==> src/rtl/decode_execute_register.sv <==
// ID/EX pipeline register with RAW hazard resolution: operand forwarding, load-use stall and bubble insertion.
// Build option DEC_EX_FWD_EN: when defined, EX/MEM results are forwarded; otherwise dependent instructions stall until the producer retires.
module decode_execute_register #(
    parameter int DATA_W = 32,
    parameter int ADR_W  = 5,
    parameter int CTRL_W = 8,
    parameter int CNT_W  = 16
) (
    input  logic              Clock,
    input  logic              Reset_n,
    input  logic              Flush,
    input  logic              Hold,
    input  logic              In_Valid,
    input  logic [ADR_W-1:0]  Rs_Adr,
    input  logic [ADR_W-1:0]  Rt_Adr,
    input  logic              Rs_Used,
    input  logic              Rt_Used,
    input  logic [DATA_W-1:0] Rs_Data,
    input  logic [DATA_W-1:0] Rt_Data,
    input  logic [DATA_W-1:0] Imm_In,
    input  logic [ADR_W-1:0]  Dest_Adr_In,
    input  logic              Dest_WEn_In,
    input  logic              Is_Load_In,
    input  logic [CTRL_W-1:0] Ctrl_In,
    input  logic [DATA_W-1:0] Ex_Result,
    input  logic [ADR_W-1:0]  Mem_Dest_Adr,
    input  logic              Mem_WEn,
    input  logic [DATA_W-1:0] Mem_Result,
    output logic              Ex_Valid,
    output logic [DATA_W-1:0] Ex_Op_A,
    output logic [DATA_W-1:0] Ex_Op_B,
    output logic [DATA_W-1:0] Ex_Imm,
    output logic [ADR_W-1:0]  Ex_Dest_Adr,
    output logic              Ex_Dest_WEn,
    output logic              Ex_Is_Load,
    output logic [CTRL_W-1:0] Ex_Ctrl,
    output logic              Stall_Out,
    output logic [CNT_W-1:0]  Stall_Count
);

    logic              ex_hit_rs, ex_hit_rt, mem_hit_rs, mem_hit_rt;
    logic              hazard;
    logic              stall_raw;
    logic [DATA_W-1:0] op_a, op_b;

    // Register r0 is hard-wired zero, so it never produces a dependency.
    assign ex_hit_rs  = Ex_Valid && Ex_Dest_WEn && (Ex_Dest_Adr == Rs_Adr) && (Rs_Adr != '0);
    assign ex_hit_rt  = Ex_Valid && Ex_Dest_WEn && (Ex_Dest_Adr == Rt_Adr) && (Rt_Adr != '0);
    assign mem_hit_rs = Mem_WEn && (Mem_Dest_Adr == Rs_Adr) && (Rs_Adr != '0);
    assign mem_hit_rt = Mem_WEn && (Mem_Dest_Adr == Rt_Adr) && (Rt_Adr != '0);

`ifdef DEC_EX_FWD_EN
    always_comb begin
        op_a = Rs_Data;
        op_b = Rt_Data;
        if (ex_hit_rs)
            op_a = Ex_Result;
        else if (mem_hit_rs)
            op_a = Mem_Result;
        if (ex_hit_rt)
            op_b = Ex_Result;
        else if (mem_hit_rt)
            op_b = Mem_Result;
    end

    // Only a load in EX cannot be forwarded in time; one bubble lets MEM forwarding take over.
    assign hazard = In_Valid && Ex_Is_Load &&
                    ((Rs_Used && ex_hit_rs) || (Rt_Used && ex_hit_rt));
`else
    logic unused_fwd;
    assign unused_fwd = ^{Ex_Result, Mem_Result};
    assign op_a = Rs_Data;
    assign op_b = Rt_Data;

    // Without forwarding, wait until the producer has left both EX and MEM.
    assign hazard = In_Valid &&
                    ((Rs_Used && (ex_hit_rs || mem_hit_rs)) ||
                     (Rt_Used && (ex_hit_rt || mem_hit_rt)));
`endif

    always_comb begin
        stall_raw = 1'b0;
        if (Flush)
            stall_raw = 1'b0;
        else if (Hold)
            stall_raw = 1'b1;
        else
            stall_raw = hazard;
    end

    assign Stall_Out = Reset_n && stall_raw;

    always_ff @(posedge Clock or negedge Reset_n) begin
        if (!Reset_n) begin
            Ex_Valid    <= 1'b0;
            Ex_Op_A     <= '0;
            Ex_Op_B     <= '0;
            Ex_Imm      <= '0;
            Ex_Dest_Adr <= '0;
            Ex_Dest_WEn <= 1'b0;
            Ex_Is_Load  <= 1'b0;
            Ex_Ctrl     <= '0;
            Stall_Count <= '0;
        end else begin
            if (Stall_Out && (Stall_Count != '1))
                Stall_Count <= Stall_Count + 1'b1;
            if (Flush || (!Hold && hazard)) begin
                Ex_Valid    <= 1'b0;
                Ex_Op_A     <= '0;
                Ex_Op_B     <= '0;
                Ex_Imm      <= '0;
                Ex_Dest_Adr <= '0;
                Ex_Dest_WEn <= 1'b0;
                Ex_Is_Load  <= 1'b0;
                Ex_Ctrl     <= '0;
            end else if (!Hold) begin
                Ex_Valid    <= In_Valid;
                Ex_Op_A     <= op_a;
                Ex_Op_B     <= op_b;
                Ex_Imm      <= Imm_In;
                Ex_Dest_Adr <= Dest_Adr_In;
                Ex_Dest_WEn <= Dest_WEn_In && In_Valid;
                Ex_Is_Load  <= Is_Load_In;
                Ex_Ctrl     <= Ctrl_In;
            end
        end
    end

endmodule

==> config.mk <==
export PLATFORM = asap7
export DESIGN_NAME = decode_execute_register
export DESIGN_NICKNAME = d
export VERILOG_FILES = /design/src/rtl/decode_execute_register.sv
export SDC_FILE = /design/constraint.sdc
export NUM_CORES = 1
export LEC_CHECK = 0
export BUFFER_PORTS_ARGS = -buffer_cell BUFx2_ASAP7_75t_R
export CORE_MARGIN = 1.2
export CORE_UTILIZATION = 45
export CORNER = BC
export DETAILED_ROUTE_END_ITERATION = 8
export PLACE_DENSITY = 0.79
export SYNTH_ARGS = -nofsm -noshare
export SYNTH_HDL_FRONTEND = slang
export SYNTH_SLANG_ARGS = --single-unit
==> constraint.sdc <==
# times in ps, capacitances in fF
create_clock -name Clock -period 224 [get_ports Clock]
set_clock_uncertainty 10 [all_clocks]
set_input_delay 44.8 -clock Clock [delete_from_list [all_inputs] [get_ports Clock]]
set_output_delay 44.8 -clock Clock [all_outputs]
set_load 3 [all_outputs]
## After elaboration in Yosys (flattened, before gate mapping)

Index checks and enable logic that the tools add are counted.

- Register bits: 128
- Input port bits: 198
- Output and inout bits: 129

- Add/subtract/negate cells: 1
- Eq/ne operators: 6
- Mux-type cells: 18
- Reduce and logical (&&, ||, !) cells: 23

Operators with widths:

| cell | number |
|---|---|
| 2-to-1 mux 32 bit | 6 |
| == test 5 bit | 4 |
| adder 16 x 1 -> 16 bit (second input constant) | 1 |
| logical AND 1 bit | 16 |
| 2-to-1 mux 8 bit | 2 |
| != test 16 bit (second input constant) | 1 |
| 2-to-1 mux 5 bit | 2 |
| nonzero test 5 bit | 2 |
| 2-to-1 mux 1 bit | 8 |
| logical OR 1 bit | 4 |
| != test 2 x 1 -> 1 bit (second input constant) | 1 |
| zero test 1 bit | 1 |

## Logic depth before layout (Yosys ltp)

- Word-level depth: 11
- Gate-level depth with buffers: 10

## Least setup slack after synthesis

No wires, ideal clock.

- Path kind: flip-flop to flip-flop
- From: register Ex_Dest_Adr[2]
- To: register Stall_Count[8]
- Data arrival time: 233.8 ps
- Data required time: 199.3 ps
- Path slack: -34.5 ps
- Cell stages (with the launch flop): 10
- Period minus slack after synthesis: 258.5 ps
- Path through: DFFASRHQNx1 XNOR2x2 OR4x1 OR4x1 AO211x2 AND2x4 INVx3 BUFx6f AND3x1 XNOR2x2

- Cells in the longest elaborated chain, start to end: 11
- Elaborated cells between the ends (all ways): 16
- Classes of those cells: eq/ne (2); mux (2); reduce/logical (12)

RTL lines:

| item | RTL line | text |
|---|---|---|
| from (decl) | 33 | `output logic [ADR_W-1:0] Ex_Dest_Adr,` |
| from (signal assigned) | 121 | `Ex_Dest_Adr <= Dest_Adr_In;` |
| == test 5 bit (on tied branches) | 47, 48 |  |
| logical AND 1 bit (on tied branches) (2 in a row) | 47, 48 |  |
| logical OR 1 bit (on tied branches) | 77, 78 |  |
| logical AND 1 bit (on tied branches) | 77, 78 |  |
| logical OR 1 bit (*) | 77 | `((Rs_Used && (ex_hit_rs \|\| mem_hit_rs)) \|\|` |
| logical AND 1 bit (*) | 76 | `assign hazard = In_Valid &&` |
| 2-to-1 mux 1 bit (*) | 85 | `else if (Hold)` |
| 2-to-1 mux 1 bit (*) | 83 | `if (Flush)` |
| logical AND 1 bit (*) | 91 | `assign Stall_Out = Reset_n && stall_raw;` |
| named net Stall_Out | 37 | `output logic Stall_Out,` |
| logical AND 1 bit (*) | 105 | `if (Stall_Out && (Stall_Count != '1))` |
| to (signal assigned) | 106 | `Stall_Count <= Stall_Count + 1'b1;` |
| to (decl) | 38 | `output logic [CNT_W-1:0] Stall_Count` |

The timed path passes the listed nets; every way through them passes the cells marked *.
A chain may end at the register's enable or synchronous reset.

## Final worst setup path

- From: register Ex_Dest_Adr[3]
- To: output Stall_Out

- Cells in the longest elaborated chain, start to end: 10
- Elaborated cells between the ends (all ways): 15
- Classes of those cells: eq/ne (2); mux (2); reduce/logical (11)

RTL lines:

| item | RTL line |
|---|---|
| == test 5 bit (on tied branches) | 47, 48 |
| logical AND 1 bit (on tied branches) (2 in a row) | 47, 48 |
| logical OR 1 bit (on tied branches) | 77, 78 |
| logical AND 1 bit (on tied branches) | 77, 78 |
| logical OR 1 bit (*) | 77 |
| logical AND 1 bit (*) | 76 |
| 2-to-1 mux 1 bit (*) | 85 |
| 2-to-1 mux 1 bit (*) | 83 |
| logical AND 1 bit (*) | 91 |
| to (decl) | 37 |

Mark *: on every way between the ends. The rest lies on a longest branch, timed or not.

==> results.toml <==
[detailed_routing]
antenna_left = 0
routedWlPerCell_um = 1.975
drc = 0
finalWirelength_um = 2743
firstDrtPassIters = 4
vias = 8526
drt_iter0_markers = 172
routed_via_density = 6.138

[critical_path]
crit_path_top_delay_cell = "DFFASRHQNx1"
path_class = "reg2out"
cp-start-kind = "register"
rrSetupSlack_ps = -36
slowest_delay_ps = 46
cp_common_cell = "OR4x1"
crit_arrival_ps = 241
crit_path_end_kind = "output pin"
path_cells = "XNOR2x2 > OR4x1 > OR4x1 > AO211x2 > AND2x4 > INVx6 > BUFx6f"
worstPathMaxFanout = 4
required_ps = 169
path_delay_family = "simple AND/OR/NAND/NOR gates"
crit_buf_inv = 2

[sta]
rsz0062_at_grt = "true"
fmax_mhz = 3379
finalCritPeriodShare_pct = 132.1
max-slew-margin-rel_pct = 33.58
setup_viol = 129
fin_tns_setup_ps = -3879
max_slew.worst_pin.slew_ps = 212.5
fin_hold_ws_ps = 1.984
final.min_clock_period_ps = 295.9
fin_ws_ps = -71.91
slew_viol_final = 0
finalHoldViolCount = 0

[cts]
clockBufferDepth = 2
cts_tree = "done"
cts_buffers = 17
clkTransAtPathRegs_ps = 12
htreeDepth = 4
cts_root_buf = "BUFx4"
worstSkewPairLatency_ps = 61
cts.sinks = 128

[job]
max-cap-violations = 0

[yosys]
syn_avg_cell_area_um2 = 0.1566
ys_types = 30
ys.warnings.count = 1
synth_comb_area_leader = "compound AO/OA/AOI/OAI gates"
synthSimpleGateAreaFrac_pct = 14.72
seq_area_frac_synth_pct = 50.46
synth-xor-area-share_pct = 4.685
synth_area_leaders = "DFFASRHQNx1 (50%), OAI22x1 (17%), NAND2x1 (11%)"
synth_area_um2 = 96.16
synth-seq-cells = 128
yosysMostFrequentCell = "INVx1"
synth_commonest_cells = "INVx1 (132), DFFASRHQNx1 (128), NAND2x1 (116)"
synth_top_cell_by_area = "DFFASRHQNx1"
synth_compound_area_share_pct = 19.14
syn_inst = 614
synth_ff_type = "DFFASRHQNx1"
yosys.area_share.adder_pct = 0
synthArstFlopShare_pct = 100.0
synth.top_cell.area_share_pct = 50.46

[floorplanning]
rows = 53
core_area_um2 = 207.9
ios = 327
die_h_um = 17.02
initial_core_util_pct = 46.26
die-area_um2 = 289.6
die_width_um = 17.02

[layout]
drive_gt1_share_pct = 48.32
postLayoutCellArea_um2 = 151.2
syn2layout_area_growth_pct = 57.29
multiInputGateArea_um2 = 37.37
nets = 1469
n_fill_cell = 955
seq_area_um2 = 48.52
diodes = 0

[pwr]
p_per_area_nw_per_um2 = 17120
irDropWorstVdd_v = 0.006692
leakage_uw = 0.07623

[status]
outcome = "finished, violations left"
violations = "setup timing"

[min_path]
hold_class = "in2reg"

[placed_design]
postPlaceCellArea_um2 = 125.1
gp_routability_congestion = 0.5747
hpwl_um = 1770
io_buffers = 262
post-place-ws_ps = -39.21

[global_route]
grt_max_degree = 80
grt_pass1_wl_um = 4134
grt_pass1_vias = 8255
gr-total-overflow = 0
track_usage_pct = 11.26
sequential cells by signal, summed over array words and instances (netlist names):
register,count
Ex_Op_B,32
Ex_Op_A,32
Ex_Imm,32
Stall_Count,16
Ex_Dest_Adr,5
Ex_Ctrl,8
Ex_Dest_WEn,1
Ex_Valid,1
Ex_Is_Load,1
metal layers:
| layer | share of wire, % | wire, µm | GRT usage [%] | vias to the layer above |
|---|---|---|---|---|
| M1 | - | - | - | 3162 |
| M7 | 0 | 0 | 0 | - |
| M4 | 11 | 314 | 4.763 | 185 |
| M5 | 7.2 | 198 | 4.745 | 0 |
| M2 | 30 | 816 | 21.18 | 4556 |
| M3 | 52 | 1413 | 24.37 | 623 |
| M6 | 0 | 0 | 0 | 0 |
kinds of logic after synthesis:
| group | after synthesis |
|---|---|
| AND/OR/NAND/NOR | 156 |
| flip-flops | 128 |
| buffers and inverters | 172 |
| AO/OA/AOI/OAI | 129 |
| XOR/XNOR | 28 |
| other | 1 |
power by group:
part / switching (µW) / internal [µW]
registers: 69.5 / 752
clock network: 389 / 502
logic: 441 / 436
total: 900 / 1690
metrics by stage:
step / total power, µW / util (%) / cells
2_1_floorplan: 1286 / - / 741
3_3_place_gp: 1560 / 60.20 / 1122
3_5_place_dp: 1566 / 60.20 / 1122
4_1_cts: 2563 / 71.54 / 1368
5_1_grt: 2660 / 72.76 / 1389
6_report: 2590 / 72.76 / 1389
timing repair:
item / CTS / global route
pin swaps: 6 / 11
resized for setup: 57 / 16
hold buffers: 190 / 17
setup endpoints to repair: 129 / 128
setup buffers: 13 / 6
gates cloned: 12 / 1
endpoints found under the hold margin: 112 / 17
layout make-up:
class / count / area share, %
Tie cell: 128 / 3.702
Inverter: 133 / 3.895
Timing Repair Buffer: 549 / 30.40
Clock inverter: 12 / 0.6748
Clock buffer: 19 / 2.497
Sequential cell: 128 / 32.08
Tap cell: 106 / 2.044
Multi-Input combinational cell: 314 / 24.71
layout by cell type (no fill, tap or decap), drive strengths merged:
cell type,Yosys,routed
DFFASRHQN,128,128
OR3,1,1
AOI21,7,7
OAI21,1,1
XNOR2,22,22
AO22,1,1
XOR2,6,6
NAND3,2,2
INV,133,145
AO211,1,1
AND2,5,5
NAND2,116,116
AND4,7,7
OAI22,112,112
OA21,1,1
OR5,4,4
AOI22,2,2
TIEHI,1,128
NOR2,6,6
AND3,9,9
BUF,39,568
AO32,1,1
OR4,6,6
AO21,3,4
worst register-to-register path, stage delays in order (launching register included):
cell and delay (ps):
DFFASRHQNx1 46, XNOR2x2 27, OR4x1 25, OR4x1 27, BUFx3 16, NAND2x1 7
AO32x1 22, AO21x2 26, BUFx6f 20, BUFx12f 14, OAI22x1 15
final timing paths:
| check | start | end | depth (start not counted) |
|---|---|---|---|
| min | Rt_Data[2] | Ex_Op_B[2]$_DFFE_PN0P_ | 4 |
| min reg2reg | Ex_Op_A[25]$_DFFE_PN0P_ | Ex_Op_A[25]$_DFFE_PN0P_ | 1 |
| max in group asynchronous | Reset_n | Ex_Dest_Adr[2]$_DFFE_PN0P_ | 3 |
| max reg2reg | Ex_Dest_Adr[3]$_DFFE_PN0P_ | Ex_Op_B[10]$_DFFE_PN0P_ | 10 |
| min in group asynchronous | Reset_n | Ex_Op_B[5]$_DFFE_PN0P_ | 2 |
| max | Ex_Dest_Adr[3]$_DFFE_PN0P_ | Stall_Out | 7 |
Note: power is estimated with default switching activity, not from simulation.
